The PDK used here is ASAP7 with modified .lib files: the timing, capacitance and power values were changed, while the .lef, .gds and wire RC files are unchanged. All results below are for the modified .lib, and differ from what the original PDK gives.

`config.mk`:
```
export PLATFORM = asap7
export DESIGN_NAME = board_frame_ctrl
export DESIGN_NICKNAME = d
export VERILOG_FILES = /design/src/rtl/board_frame_ctrl.sv
export SDC_FILE = /design/constraint.sdc
export NUM_CORES = 1
export LEC_CHECK = 0
export BUFFER_PORTS_ARGS = -buffer_cell BUFx2_ASAP7_75t_R
export CELL_PAD_IN_SITES_DETAIL_PLACEMENT = 1
export CELL_PAD_IN_SITES_GLOBAL_PLACEMENT = 1
export CORE_AREA = 1.5 1.5 11.6 15.8
export CORNER = TC
export DETAILED_ROUTE_END_ITERATION = 10
export DIE_AREA = 0 0 13.1 17.3
export GPL_ROUTABILITY_DRIVEN = 0
export GPL_TIMING_DRIVEN = 0
export PLACE_DENSITY_LB_ADDON = 0.1
export SLEW_MARGIN = 40
export SYNTH_ARGS = -nofsm -noshare
export SYNTH_HDL_FRONTEND = slang
export SYNTH_SLANG_ARGS = --single-unit
export TC_NLDM_LIB_FILES = /design/modified/asap7sc7p5t_AO_RVT_TT_nldm_211120.lib /design/modified/asap7sc7p5t_INVBUF_RVT_TT_nldm_220122.lib /design/modified/asap7sc7p5t_OA_RVT_TT_nldm_211120.lib /design/modified/asap7sc7p5t_SIMPLE_RVT_TT_nldm_211120.lib /design/modified/asap7sc7p5t_SEQ_RVT_TT_nldm_220123.lib
```
`constraint.sdc`:
```
# times in ps, capacitances in fF
create_clock -name i_clk -period 310 [get_ports i_clk]
set_clock_uncertainty 10 [all_clocks]
set_input_delay 15.5 -clock i_clk [delete_from_list [all_inputs] [get_ports i_clk]]
set_output_delay 15.5 -clock i_clk [all_outputs]
set_load 1 [all_outputs]
```
`src/rtl/board_frame_ctrl.sv`:
```
// board_frame_ctrl: receives a character stream into the back bank of a
// double-buffered board RAM, arbitrates the single RAM port against display
// reads, and swaps banks on vsync once a complete frame has been written.
module board_frame_ctrl #(
    parameter int unsigned N        = 32,
    parameter logic [7:0]  CNT_CHAR = 8'd74,
    localparam int unsigned LN = $clog2(N),
    localparam int unsigned AW = 1 + 2 * LN
) (
    input  logic          i_clk,
    input  logic          i_reset,
    input  logic          i_rx_cs,
    input  logic          i_rx_valid,
    input  logic [7:0]    i_rx_byte,
    input  logic          i_vsync,
    input  logic          i_disp_req,
    input  logic [LN-1:0] i_disp_row,
    input  logic [LN-1:0] i_disp_col,
    output logic          o_disp_ack,
    output logic [7:0]    o_disp_data,
    output logic          o_ram_en,
    output logic          o_ram_we,
    output logic [AW-1:0] o_ram_addr,
    output logic [7:0]    o_ram_wdata,
    input  logic [7:0]    i_ram_rdata,
    output logic          o_front_bank,
    output logic [15:0]   o_char_count,
    output logic          o_frame_done,
    output logic [1:0]    o_err,
    input  logic          i_err_clr
);

    localparam int unsigned IW = 2 * LN;
    localparam logic [IW-1:0] LAST_IDX = IW'(N * N - 1);

    typedef enum logic [1:0] {StIdle, StRecv, StPend} state_t;

    state_t          r_state;
    logic            r_cs_d1;
    logic [IW-1:0]   r_idx;
    logic [15:0]     r_run_cnt;
    logic            r_hold_vld;
    logic [AW-1:0]   r_hold_addr;
    logic [7:0]      r_hold_data;
    logic            r_front_bank;
    logic [15:0]     r_char_count;
    logic            r_frame_done;
    logic [1:0]      r_err;
    logic            r_rd_busy;
    logic            r_disp_ack;
    logic [7:0]      r_disp_data;

    logic            w_cs_rise;
    logic            w_start;
    logic            w_accept;
    logic            w_drop;
    logic            w_short;
    logic            w_swap;
    logic            w_is_cnt;
    logic [IW-1:0]   w_base_idx;
    logic [15:0]     w_base_cnt;
    logic            w_rd_issue;

    assign w_cs_rise  = i_rx_cs & ~r_cs_d1;
    assign w_start    = (r_state == StIdle) & w_cs_rise;
    // A byte is taken only while a transfer is open and the holding slot is free.
    assign w_accept   = i_rx_valid & ~r_hold_vld & (((r_state == StRecv) & i_rx_cs) | w_start);
    assign w_drop     = i_rx_valid & ~w_accept;
    assign w_short    = (r_state == StRecv) & ~i_rx_cs;
    assign w_swap     = (r_state == StPend) & i_vsync & ~r_hold_vld;
    assign w_is_cnt   = (i_rx_byte == CNT_CHAR);
    // A byte arriving together with the cs rise becomes byte 0 of the new frame.
    assign w_base_idx = w_start ? '0 : r_idx;
    assign w_base_cnt = w_start ? '0 : r_run_cnt;
    // The ack cycle still sees the old request held high, so it is excluded.
    assign w_rd_issue = i_disp_req & ~r_hold_vld & ~r_rd_busy & ~r_disp_ack;

    // Receive FSM with write holding register, bank swap and frame statistics.
    always_ff @(posedge i_clk or negedge i_reset) begin
        if (!i_reset) begin
            r_state      <= StIdle;
            r_cs_d1      <= 1'b0;
            r_idx        <= '0;
            r_run_cnt    <= '0;
            r_hold_vld   <= 1'b0;
            r_hold_addr  <= '0;
            r_hold_data  <= '0;
            r_front_bank <= 1'b0;
            r_char_count <= '0;
            r_frame_done <= 1'b0;
        end else begin
            r_cs_d1      <= i_rx_cs;
            // The held write always issues in the next cycle, so it never lingers.
            r_hold_vld   <= w_accept;
            r_frame_done <= w_swap;
            case (r_state)
                StIdle: begin
                    if (w_start) begin
                        r_state   <= StRecv;
                        r_idx     <= '0;
                        r_run_cnt <= '0;
                    end
                end
                StRecv: begin
                    if (w_short) begin
                        r_state <= StIdle;
                    end
                end
                StPend: begin
                    if (w_swap) begin
                        r_state      <= StIdle;
                        r_front_bank <= ~r_front_bank;
                        r_char_count <= r_run_cnt;
                    end
                end
                default: r_state <= StIdle;
            endcase
            if (w_accept) begin
                r_hold_addr <= {~r_front_bank, w_base_idx};
                r_hold_data <= i_rx_byte;
                r_idx       <= w_base_idx + 1'b1;
                r_run_cnt   <= w_base_cnt + 16'(w_is_cnt);
                if (w_base_idx == LAST_IDX) begin
                    r_state <= StPend;
                end
            end
        end
    end

    // Display read pipeline: issue, then capture RAM data and ack.
    always_ff @(posedge i_clk or negedge i_reset) begin
        if (!i_reset) begin
            r_rd_busy   <= 1'b0;
            r_disp_ack  <= 1'b0;
            r_disp_data <= '0;
        end else begin
            r_rd_busy  <= w_rd_issue;
            r_disp_ack <= r_rd_busy;
            if (r_rd_busy) begin
                r_disp_data <= i_ram_rdata;
            end
        end
    end

    // Sticky error flags; a new error wins over a simultaneous clear.
    always_ff @(posedge i_clk or negedge i_reset) begin
        if (!i_reset) begin
            r_err <= '0;
        end else begin
            r_err <= (r_err & ~{2{i_err_clr}}) | {w_drop, w_short};
        end
    end

    // RAM port mux: pending write first, otherwise a display read.
    always_comb begin
        o_ram_en    = 1'b0;
        o_ram_we    = 1'b0;
        o_ram_addr  = '0;
        o_ram_wdata = '0;
        if (r_hold_vld) begin
            o_ram_en    = 1'b1;
            o_ram_we    = 1'b1;
            o_ram_addr  = r_hold_addr;
            o_ram_wdata = r_hold_data;
        end else if (w_rd_issue) begin
            o_ram_en   = 1'b1;
            o_ram_addr = {r_front_bank, i_disp_row, i_disp_col};
        end
    end

    assign o_disp_ack   = r_disp_ack;
    assign o_disp_data  = r_disp_data;
    assign o_front_bank = r_front_bank;
    assign o_char_count = r_char_count;
    assign o_frame_done = r_frame_done;
    assign o_err        = r_err;

endmodule
```
`asap7_excerpts/config.mk`:
```
# Excerpt of asap7/config.mk
# The design's config.mk overrides what is set with ?=.
export DONT_USE_CELLS          = *x1p*_ASAP7* *xp*_ASAP7*
export DONT_USE_CELLS          += SDF* ICG*
export PLACE_DENSITY ?= 0.60
export MIN_ROUTING_LAYER       ?= M2
export MIN_CLK_ROUTING_LAYER   ?= M4
export MAX_ROUTING_LAYER       ?= M7
```
`asap7_excerpts/tech.lef`:
```
# Excerpt of asap7/lef/asap7_tech_1x_201209.lef
LAYER M2
  TYPE ROUTING ;
  DIRECTION HORIZONTAL ;
  WIDTH 0.018 ;
  PITCH 0.045 0.036 ;
END M2
LAYER M3
  TYPE ROUTING ;
  DIRECTION VERTICAL ;
  PITCH 0.036 ;
  WIDTH 0.018 ;
END M3
LAYER M4
  TYPE ROUTING ;
  DIRECTION HORIZONTAL ;
  PITCH 0.048 ;
  WIDTH 0.024 ;
END M4
LAYER M5
  TYPE ROUTING ;
  DIRECTION VERTICAL ;
  PITCH 0.048 ;
  WIDTH 0.024 ;
END M5
LAYER M6
  TYPE ROUTING ;
  DIRECTION HORIZONTAL ;
  PITCH 0.064 ;
  WIDTH 0.032 ;
END M6
LAYER M7
  TYPE ROUTING ;
  DIRECTION VERTICAL ;
  PITCH 0.064 ;
  WIDTH 0.032 ;
  TYPE ROUTING ;
  DIRECTION VERTICAL ;
END M7
# Excerpt of asap7/lef/asap7sc7p5t_28_R_1x_220121a.lef
SITE asap7sc7p5t
  CLASS CORE ;
  SIZE 0.054 BY 0.270 ;
END asap7sc7p5t
```
`asap7_excerpts/setRC.tcl`:
```
# Excerpt of asap7/setRC.tcl
# Resistance in kohm and capacitance in fF, per um of wire. Final timing uses extracted values instead.
set_layer_rc -layer M2 -resistance 4.62311E-02 -capacitance 1.84542E-01
set_layer_rc -layer M3 -resistance 3.63251E-02 -capacitance 1.53955E-01
set_layer_rc -layer M4 -resistance 2.03083E-02 -capacitance 1.89434E-01
set_layer_rc -layer M5 -resistance 1.93005E-02 -capacitance 1.71593E-01
set_layer_rc -layer M6 -resistance 1.18619E-02 -capacitance 1.76146E-01
set_layer_rc -layer M7 -resistance 1.25311E-02 -capacitance 1.47030E-01
set_wire_rc -signal -resistance 3.23151E-02 -capacitance 1.73323E-01
set_wire_rc -clock -resistance 5.13971E-02 -capacitance 1.44549E-01
```
`asap7_excerpts/modified/cells.lib`:
```
/* modified .lib (not the original values) */
/* Excerpt of the modified library that the flow read. It holds, for a selection of cell families,
   the type with the most total area after synthesis. It also covers part of the worst setup path
   after layout. Delay tables are given for some arcs of that path, cut to the rows and columns near
   its slews and loads. Where several tables fit an arc's edges, the slowest sets its delay; tables
   that set no delay on this path are left out. The other tables are samples, cut to their first
   index points. Units and nominal conditions, the same in each file, are given once. Everything
   else is left out. */
/* /design/modified/asap7sc7p5t_AO_RVT_TT_nldm_211120.lib (modified) */
library (asap7sc7p5t_AO_RVT_TT_nldm_211120) {
  delay_model : table_lookup;
  capacitive_load_unit (1,ff);
  leakage_power_unit : "1pW";
  time_unit : "1ps";
  voltage_unit : "1V";
  input_threshold_pct_fall : 50;
  input_threshold_pct_rise : 50;
  nom_voltage : 0.7;
  output_threshold_pct_fall : 50;
  output_threshold_pct_rise : 50;
  slew_lower_threshold_pct_fall : 10;
  slew_lower_threshold_pct_rise : 10;
  slew_upper_threshold_pct_fall : 90;
  slew_upper_threshold_pct_rise : 90;
  lu_table_template (delay_template_7x7_x1) {
    variable_1 : input_net_transition;
    variable_2 : total_output_net_capacitance;
  }
  cell (AO21x1_ASAP7_75t_R) {
    area : 0.08748;
    leakage_power () {
      value : 103.133;
    }
    pin (Y) {
      direction : output;
      function : "(A1 * A2) + (B)";
      timing () {
        related_pin : "A1";
        timing_sense : positive_unate;
        timing_type : combinational;
        cell_rise (delay_template_7x7_x1) {
          index_1 ("5, 10");
          index_2 ("0.72, 1.44, 2.88");
          values ( \
            "12.4531, 14.8973, 19.3387", \
            "13.2806, 15.7236, 20.1609" \
          );
        }
      }
    }
    pin (A1) {
      direction : input;
      capacitance : 0.472621;
    }
    pin (A2) {
      direction : input;
      capacitance : 0.484517;
    }
    pin (B) {
      direction : input;
      capacitance : 0.485126;
    }
  }
}
/* /design/modified/asap7sc7p5t_INVBUF_RVT_TT_nldm_220122.lib (modified) */
library (asap7sc7p5t_INVBUF_RVT_TT_nldm_211120) {
  lu_table_template (delay_template_7x7_x1) {
    variable_1 : input_net_transition;
    variable_2 : total_output_net_capacitance;
  }
  power_lut_template (power_template_7x7_x1) {
    variable_1 : input_transition_time;
    variable_2 : total_output_net_capacitance;
  }
  cell (BUFx2_ASAP7_75t_R) {
    area : 0.0729;
    leakage_power () {
      value : 73.67;
    }
    pin (Y) {
      direction : output;
      function : "A";
    }
    pin (A) {
      direction : input;
      capacitance : 0.42208;
    }
  }
  cell (BUFx3_ASAP7_75t_R) {
    area : 0.08748;
    pin (Y) {
      direction : output;
      function : "A";
      timing () {
        related_pin : "A";
        timing_sense : positive_unate;
        timing_type : combinational;
        cell_rise (delay_template_7x7_x1) {
          index_1 ("20, 40, 80");
          index_2 ("1.44, 2.88");
          values ( \
            "15.2995, 17.078", \
            "19.2203, 21.0517", \
            "24.5125, 26.4436" \
          );
        }
      }
    }
    pin (A) {
      direction : input;
      capacitance : 0.497376;
    }
  }
  cell (INVx1_ASAP7_75t_R) {
    area : 0.04374;
    leakage_power () {
      value : 26.6026;
    }
    pin (Y) {
      direction : output;
      function : "!A";
      timing () {
        related_pin : "A";
        timing_sense : negative_unate;
        timing_type : combinational;
        cell_rise (delay_template_7x7_x1) {
          index_1 ("5, 10, 20");
          index_2 ("0.72, 1.44");
          values ( \
            "4.97315, 7.0857", \
            "6.26354, 8.36345", \
            "8.3471, 10.9934" \
          );
        }
      }
      internal_power () {
        related_pin : "A";
        rise_power (power_template_7x7_x1) {
          index_1 ("5, 10");
          index_2 ("0.72, 1.44");
          values ( \
            "0.0838874, 0.0860823", \
            "0.0802035, 0.0822742" \
          );
        }
      }
    }
    pin (A) {
      direction : input;
      capacitance : 0.644725;
    }
  }
}
/* /design/modified/asap7sc7p5t_OA_RVT_TT_nldm_211120.lib (modified) */
library (asap7sc7p5t_OA_RVT_TT_nldm_211120) {
  lu_table_template (delay_template_7x7_x1) {
    variable_1 : input_net_transition;
    variable_2 : total_output_net_capacitance;
  }
  cell (OA21x2_ASAP7_75t_R) {
    area : 0.10206;
    leakage_power () {
      value : 163.596;
    }
    pin (Y) {
      direction : output;
      function : "(A1 * B) + (A2 * B)";
    }
    pin (A1) {
      direction : input;
      capacitance : 0.482575;
    }
    pin (A2) {
      direction : input;
      capacitance : 0.508855;
    }
    pin (B) {
      direction : input;
      capacitance : 0.498209;
    }
  }
  cell (OAI21x1_ASAP7_75t_R) {
    area : 0.11664;
    pin (Y) {
      direction : output;
      function : "(!A1 * !A2) + (!B)";
      timing () {
        related_pin : "B";
        timing_sense : negative_unate;
        timing_type : combinational;
        when : "(!A1 * A2)";
        cell_fall (delay_template_7x7_x1) {
          index_1 ("10, 20, 40, 80");
          index_2 ("1.44, 2.88, 5.76");
          values ( \
            "11.526, 15.6187, 23.6913", \
            "14.5561, 18.7918, 26.7386", \
            "18.8602, 24.3106, 33.353", \
            "24.58, 31.9929, 43.8286" \
          );
        }
      }
    }
    pin (A1) {
      direction : input;
      capacitance : 0.967788;
    }
    pin (A2) {
      direction : input;
      capacitance : 0.828672;
    }
    pin (B) {
      direction : input;
      capacitance : 1.0881;
    }
  }
}
/* /design/modified/asap7sc7p5t_SIMPLE_RVT_TT_nldm_211120.lib (modified) */
library (asap7sc7p5t_SIMPLE_RVT_TT_nldm_211120) {
  lu_table_template (delay_template_7x7_x1) {
    variable_1 : input_net_transition;
    variable_2 : total_output_net_capacitance;
  }
  power_lut_template (power_template_7x7_x1) {
    variable_1 : input_transition_time;
    variable_2 : total_output_net_capacitance;
  }
  cell (AND2x2_ASAP7_75t_R) {
    area : 0.08748;
    leakage_power () {
      value : 76.3909;
    }
    pin (Y) {
      direction : output;
      function : "(A * B)";
    }
    pin (A) {
      direction : input;
      capacitance : 0.463993;
    }
    pin (B) {
      direction : input;
      capacitance : 0.505269;
    }
  }
  cell (AND4x1_ASAP7_75t_R) {
    area : 0.10206;
    pin (Y) {
      direction : output;
      function : "(A * B * C * D)";
      timing () {
        related_pin : "A";
        timing_sense : positive_unate;
        timing_type : combinational;
        cell_rise (delay_template_7x7_x1) {
          index_1 ("5, 10");
          index_2 ("1.44, 2.88, 5.76");
          values ( \
            "31.1649, 38.3066, 50.8079", \
            "32.3558, 39.4449, 51.9481" \
          );
        }
      }
    }
    pin (A) {
      direction : input;
      capacitance : 0.570835;
    }
    pin (B) {
      direction : input;
      capacitance : 0.53042;
    }
    pin (C) {
      direction : input;
      capacitance : 0.527332;
    }
    pin (D) {
      direction : input;
      capacitance : 0.545068;
    }
  }
  cell (NAND2x1_ASAP7_75t_R) {
    area : 0.08748;
    leakage_power () {
      value : 62.0401;
    }
    pin (Y) {
      direction : output;
      function : "(!A) + (!B)";
      timing () {
        related_pin : "A";
        timing_sense : negative_unate;
        timing_type : combinational;
        cell_rise (delay_template_7x7_x1) {
          index_1 ("5, 10");
          index_2 ("0.72, 1.44, 2.88");
          values ( \
            "9.75447, 12.5408, 17.9754", \
            "11.3669, 14.2448, 19.6612" \
          );
        }
      }
    }
    pin (A) {
      direction : input;
      capacitance : 1.0595;
    }
    pin (B) {
      direction : input;
      capacitance : 1.05965;
    }
  }
  cell (NOR2x1_ASAP7_75t_R) {
    area : 0.08748;
    leakage_power () {
      value : 37.7489;
    }
    pin (Y) {
      direction : output;
      function : "(!A * !B)";
      timing () {
        related_pin : "A";
        timing_sense : negative_unate;
        timing_type : combinational;
        cell_rise (delay_template_7x7_x1) {
          index_1 ("5, 10");
          index_2 ("0.72, 1.44");
          values ( \
            "8.64141, 11.2537", \
            "10.0414, 12.6743" \
          );
        }
      }
      internal_power () {
        related_pin : "B";
        rise_power (power_template_7x7_x1) {
          index_1 ("5, 10, 20");
          index_2 ("0.72, 1.44, 2.88");
          values ( \
            "0.218958, 0.223249, 0.226332", \
            "0.212016, 0.218619, 0.220451", \
            "0.20725, 0.210768, 0.214677" \
          );
        }
      }
    }
    pin (A) {
      direction : input;
      capacitance : 0.921251;
    }
    pin (B) {
      direction : input;
      capacitance : 0.935806;
    }
  }
  cell (OR4x1_ASAP7_75t_R) {
    area : 0.10206;
    leakage_power () {
      value : 41.7486;
    }
    pin (Y) {
      direction : output;
      function : "(A) + (B) + (C) + (D)";
      timing () {
        related_pin : "D";
        timing_sense : positive_unate;
        timing_type : combinational;
        cell_fall (delay_template_7x7_x1) {
          index_1 ("10, 20, 40, 80");
          index_2 ("1.44, 2.88, 5.76");
          values ( \
            "44.2474, 51.2411, 62.9566", \
            "46.2458, 53.2388, 64.9468", \
            "49.8501, 56.8077, 68.5121", \
            "55.1757, 62.4092, 74.3048" \
          );
        }
      }
    }
    pin (A) {
      direction : input;
      capacitance : 0.488864;
    }
    pin (B) {
      direction : input;
      capacitance : 0.452521;
    }
    pin (C) {
      direction : input;
      capacitance : 0.449177;
    }
    pin (D) {
      direction : input;
      capacitance : 0.46513;
    }
  }
  cell (TIEHIx1_ASAP7_75t_R) {
    area : 0.04374;
    leakage_power () {
      value : 0.63132;
    }
    pin (H) {
      direction : output;
      function : "1";
    }
  }
  cell (XNOR2x1_ASAP7_75t_R) {
    area : 0.17496;
    pin (Y) {
      direction : output;
      function : "(A * B) + (!A * !B)";
      timing () {
        related_pin : "B";
        timing_sense : negative_unate;
        timing_type : combinational;
        when : "!A";
        cell_rise (delay_template_7x7_x1) {
          index_1 ("20, 40");
          index_2 ("0.72, 1.44, 2.88");
          values ( \
            "10.3402, 12.653, 16.8669", \
            "12.9837, 15.7308, 20.5924" \
          );
        }
      }
    }
    pin (A) {
      direction : input;
      capacitance : 1.24604;
    }
    pin (B) {
      direction : input;
      capacitance : 1.24341;
    }
  }
  cell (XNOR2x2_ASAP7_75t_R) {
    area : 0.16038;
    leakage_power () {
      value : 111.172;
    }
    pin (Y) {
      direction : output;
      function : "(A * B) + (!A * !B)";
    }
    pin (A) {
      direction : input;
      capacitance : 0.797577;
    }
    pin (B) {
      direction : input;
      capacitance : 0.771085;
    }
  }
}
/* /design/modified/asap7sc7p5t_SEQ_RVT_TT_nldm_220123.lib (modified) */
library (asap7sc7p5t_SEQ_RVT_TT_nldm_220123) {
  lu_table_template (delay_template_7x7) {
    variable_1 : input_net_transition;
    variable_2 : total_output_net_capacitance;
  }
  power_lut_template (passive_power_template_7x1) {
    variable_1 : input_transition_time;
  }
  cell (DFFASRHQNx1_ASAP7_75t_R) {
    area : 0.37908;
    leakage_power () {
      value : 147.163;
    }
    pin (QN) {
      direction : output;
      function : "IQN";
      timing () {
        related_pin : "CLK";
        timing_sense : non_unate;
        timing_type : rising_edge;
        cell_rise (delay_template_7x7) {
          index_1 ("5, 10, 20, 40");
          index_2 ("0.72, 1.44, 2.88");
          values ( \
            "54.3632, 59.861, 68.9017", \
            "56.1913, 61.6873, 70.7342", \
            "59.7481, 65.2624, 74.2995", \
            "65.6619, 71.1594, 80.2081" \
          );
        }
      }
    }
    pin (CLK) {
      direction : input;
      capacitance : 0.55085;
      internal_power () {
        when : "(!D * !RESETN * !SETN * !QN)";
        rise_power (passive_power_template_7x1) {
          index_1 ("5, 10, 20");
          values ( \
            "0.259004, 0.256185, 0.251451" \
          );
        }
      }
    }
    pin (D) {
      direction : input;
      capacitance : 0.668398;
    }
    pin (RESETN) {
      direction : input;
      capacitance : 0.88035;
    }
    pin (SETN) {
      direction : input;
      capacitance : 1.28455;
    }
    ff (IQN,IQNN) {
      clear : "!SETN";
      clocked_on : "CLK";
      next_state : "!D";
      preset : "!RESETN";
    }
  }
}
```
The following results are with the modified .lib, not the original.
[Cells and area after synthesis, for the excerpt's cell types]
Cells by type
  DFFASRHQNx1: number 79, area 29.947 um^2
  NOR2x1: number 32, area 2.799 um^2
  INVx1: number 52, area 2.274 um^2
  OA21x2: number 21, area 2.143 um^2
  OR4x1: number 19, area 1.939 um^2
  AO21x1: number 22, area 1.925 um^2
  NAND2x1: number 22, area 1.925 um^2
  XNOR2x2: number 12, area 1.925 um^2
  BUFx2: number 26, area 1.895 um^2
  OAI21x1: number 13, area 1.516 um^2
  AND2x2: number 14, area 1.225 um^2
  XNOR2x1: number 4, area 0.700 um^2
  AND4x1: number 3, area 0.306 um^2
  TIEHIx1: number 1, area 0.044 um^2
  other types (13): number 64, area 6.751 um^2
  total: number 384, area 57.314 um^2

[Worst setup path after layout, arc by arc]
Extracted parasitics: loads include the wires, and delays are computed at the effective capacitance, not at the whole load.
Launch
  kind: register to register
  clock arrival at the launching flip-flop: 45.1 ps
Arcs
  DFFASRHQNx1: arc CLK to QN, transitions rise to rise, input wire delay 0.0 ps, input slew 19.5 ps, fanout 3, output load 1.85 fF, cell delay 67.6 ps
  BUFx3: arc A to Y, transitions rise to rise, input wire delay 0.1 ps, input slew 32.2 ps, fanout 2, output load 1.42 fF, cell delay 17.6 ps
  AND4x1: arc A to Y, transitions rise to rise, input wire delay 0.1 ps, input slew 7.0 ps, fanout 2, output load 2.26 fF, cell delay 35.6 ps
  OAI21x1: arc B to Y, transitions rise to fall, input wire delay 0.2 ps, input slew 29.1 ps, fanout 3, output load 1.95 fF, cell delay 18.1 ps
  BUFx2: arc A to Y, transitions fall to fall, input wire delay 0.3 ps, input slew 21.0 ps, fanout 10, output load 6.32 fF, cell delay 24.6 ps
  OR4x1: arc D to Y, transitions fall to fall, input wire delay 0.7 ps, input slew 20.5 ps, fanout 3, output load 2.27 fF, cell delay 50.2 ps
  OR4x1: arc C to Y, transitions fall to fall, input wire delay 0.3 ps, input slew 27.4 ps, fanout 1, output load 1.67 fF, cell delay 48.2 ps
  XNOR2x1: arc B to Y, transitions fall to rise, input wire delay 0.3 ps, input slew 22.5 ps, fanout 1, output load 0.98 fF, cell delay 11.5 ps
End of the path
  arrival: 320.7 ps
  required time: 327.6 ps
  path slack: 6.9 ps

The following results are with the modified .lib, not the original.
==> out/results.ini <==
[worst_setup_path]
r2r_start=r_state[1]$_DFF_PN0_
worstPathRequired_ps=328
cp_num_buf_inv=2
end_kind=flip-flop
slowest_stage=DFFASRHQNx1
critPathKind=flip-flop to flip-flop
cp.depth=7
crit_end=r_run_cnt[14]$_DFFE_PN0P_
path_cells=BUFx3 -> AND4x1 -> OAI21x1 -> BUFx2 -> OR4x1 -> OR4x1 -> XNOR2x1
crit_path_max_fanout=10
critPathLaunch=r_state[1]$_DFF_PN0_
arrival_ps=321
rrSetupSlack_ps=7
r2r.worst_path.cells=7
cpMostUsedCell=OR4x1
r2r-end=r_run_cnt[14]$_DFFE_PN0P_
path_delay_family=simple AND/OR/NAND/NOR gates
cp-start-kind=flip-flop
cpPeakStageDelay_ps=68

[timing]
max_freq_mhz=3300
slew_headroom=0.688
final.period_utilization=0.978
period_needed_ps=303
setup_violations=0
hold_viol_final=0
finalMaxSlewViolations=0
tightest_slew_ps=99.9
grt_setup_unrepaired=no

[power_and_ir_drop]
p_leak_nw=32.1
p_int_mw=0.425
switchingPower_mw=0.219
pwr-share-clk=0.285
ir_drop_uv=3480
pwr-share-seq=0.436
p_per_area_mw_per_mm2=8280
combinationalPowerShare=0.279
p_sw_frac=0.340

[die]
die_height_um=17.3
initial_core_util=0.406
core-area_um2=141
num_rows=52
dieArea_um2=227
num_io_pins=83
die_width_um=13.1

[clock_network]
clockBufferDepth=2
cts_tree=done
cts_made_buffers=9
clkLatencyLatePin_ps=46
cts.sinks=79
htree_levels=3
clk_pin_slew_ps=21
cts-root-buf=BUFx4
cts_resized=0

[run]
drv_cap=0

[synthesis]
ys.warnings.count=1
seq_area_frac_synth=0.523
synth_cell_type_count=27
ys_seq_elements=79
syn_area_um2=57.3
avgSynthCellArea_um2=0.149
syn_inst=384

[route]
wl_per_cell_um=1.88
wl_mm=1.40
drc=0
drtIter0Drc=56
viasPerCell=5.90
vias=4391
postRouteAntennaNets=0
drt_first_pass_iters=3

[finish]
nNetsFinal=668
utilization=0.551
drive_gt1_frac=0.409
regArea_um2=29.9
antennaDiodeCount=0
multi_input_area_um2=23.1
fillers=1034
stdcell_count=744
area_growth_pct=35.6

[run_status]
status=complete, no violations

[grt]
grt_remaining_overflow=0
grt_start_max_net_pins=32
grt_pass1_vias=4429
grt_pass1_wl_mm=2.23
grt_usage=0.0764

[placed_design]
numPortBuffers=82
dp.cells=650
hpwl_um=974

[worst_hold_path]
min_path_type=input pin to flip-flop

==> worst min-delay path, delay by kind of cell <==
kind	cells	cell delay (ps)
buffers and inverters	4	48
AO/OA/AOI/OAI	1	13
==> Yosys cell counts <==
cell type | n | area, µm²
AND2x2 | 14 | 1.22
AND3x1 | 6 | 0.525
AND4x1 | 3 | 0.306
AO21x1 | 22 | 1.92
AO22x1 | 12 | 1.57
AO32x1 | 1 | 0.117
AOI21x1 | 3 | 0.350
BUFx2 | 26 | 1.90
DFFASRHQNx1 | 79 | 29.9
INVx1 | 52 | 2.27
INVx2 | 1 | 0.0583
NAND2x1 | 22 | 1.92
NOR2x1 | 32 | 2.80
NOR3x1 | 1 | 0.160
OA211x2 | 1 | 0.117
OA21x2 | 21 | 2.14
OAI21x1 | 13 | 1.52
OAI22x1 | 2 | 0.292
OR2x2 | 7 | 0.612
OR3x1 | 20 | 1.75
OR3x2 | 1 | 0.102
OR4x1 | 19 | 1.94
OR5x1 | 8 | 0.933
TIEHIx1 | 1 | 0.0437
XNOR2x1 | 4 | 0.700
XNOR2x2 | 12 | 1.92
XOR2x2 | 1 | 0.160
==> layout make-up <==
cell class / count / share of cell area
Buffer: 26 / 0.0244
Clock buffer: 10 / 0.0133
Clock inverter: 6 / 0.00525
Inverter: 53 / 0.0300
Multi-Input combinational cell: 225 / 0.297
Sequential cell: 79 / 0.385
Tap cell: 104 / 0.0390
Tie cell: 79 / 0.0445
Timing Repair Buffer: 162 / 0.161
==> cells by family (layout without fill, tap and decap cells) <==
logic type / after synthesis / count (layout) / share of synthesized area
simple gates: 133 / 133 / 0.214
flops: 79 / 79 / 0.523
buf+inv: 79 / 257 / 0.0738
compound gates: 75 / 75 / 0.140
xor+xnor: 17 / 17 / 0.0486
other cells: 1 / 79 / 0.000763
==> what timing repair did <==
action                                  in CTS  in global routing
endpoints found under the setup margin       5                  5
endpoints found under the hold margin      100                  1
setup buffers                                5                  8
hold buffers                                64                  1
pin swaps                                    0                  5
==> per-layer routing <==
metal | global-route usage | vias to the layer above | wire length [µm]
M7 | 0 | - | 0
M6 | 0 | 0 | 0
M5 | 0.0218 | 0 | 45
M4 | 0.0158 | 59 | 73
M3 | 0.172 | 204 | 762
M2 | 0.159 | 2449 | 518
M1 | - | 1679 | -
==> metrics by stage <==
step                      hold WS (ps)  instance area (µm²)  setup slack [ps]  total power [mW]  TNS (ps)
after floorplan                  -16.9                 60.7              2.14             0.381         0
after global placement            10.8                 69.7             -13.3             0.434     -18.8
after detailed placement          9.08                 70.4             -14.7             0.439     -23.8
after CTS                       0.0775                 76.9             0.867             0.646         0
after global routing              1.06                 77.7             0.981             0.670         0
final                             3.26                 77.7              6.92             0.644         0
==> placed cells by master, fill, tap and decap left out, types with 19 or more instances in the layout <==
cell type	n
DFFASRHQNx1	79
BUFx2	172
OR3x1	20
NOR2x1	32
AO21x1	22
INVx1	52
OA21x2	21
TIEHIx1	79
OR4x1	19
NAND2x1	22
==> registers in the layout, summed over array words and instances, names as in the netlist, 2 cells and up <==
| register | cells |
|---|---|
| o_char_count | 16 |
| o_disp_data | 8 |
| o_err | 2 |
| r_hold_addr | 11 |
| r_hold_data | 8 |
| r_idx | 10 |
| r_run_cnt | 16 |
| r_state | 2 |
==> power groups by stage <==
stage	Combinational, mW	Clock [mW]	Sequential, mW
floorplan	0.0978	0	0.284
global placement	0.148	0	0.286
detailed placement	0.153	0	0.287
CTS	0.179	0.187	0.280
global route	0.191	0.196	0.283
finish	0.180	0.183	0.281
==> worst min path at each step <==
stage | startpoint | to | cells after the start
floorplan | i_reset | o_char_count[0]$_DFFE_PN0P_ | 0
global placement | i_rx_cs | r_cs_d1$_DFF_PN0_ | 1
detailed placement | i_reset | o_disp_data[6]$_DFFE_PN0P_ | 1
CTS | i_rx_byte[4] | r_hold_data[4]$_DFFE_PN0P_ | 4
global route | i_ram_rdata[3] | o_disp_data[3]$_DFFE_PN0P_ | 5
finish | i_ram_rdata[6] | o_disp_data[6]$_DFFE_PN0P_ | 5
Power figures use the tool's default switching activity.
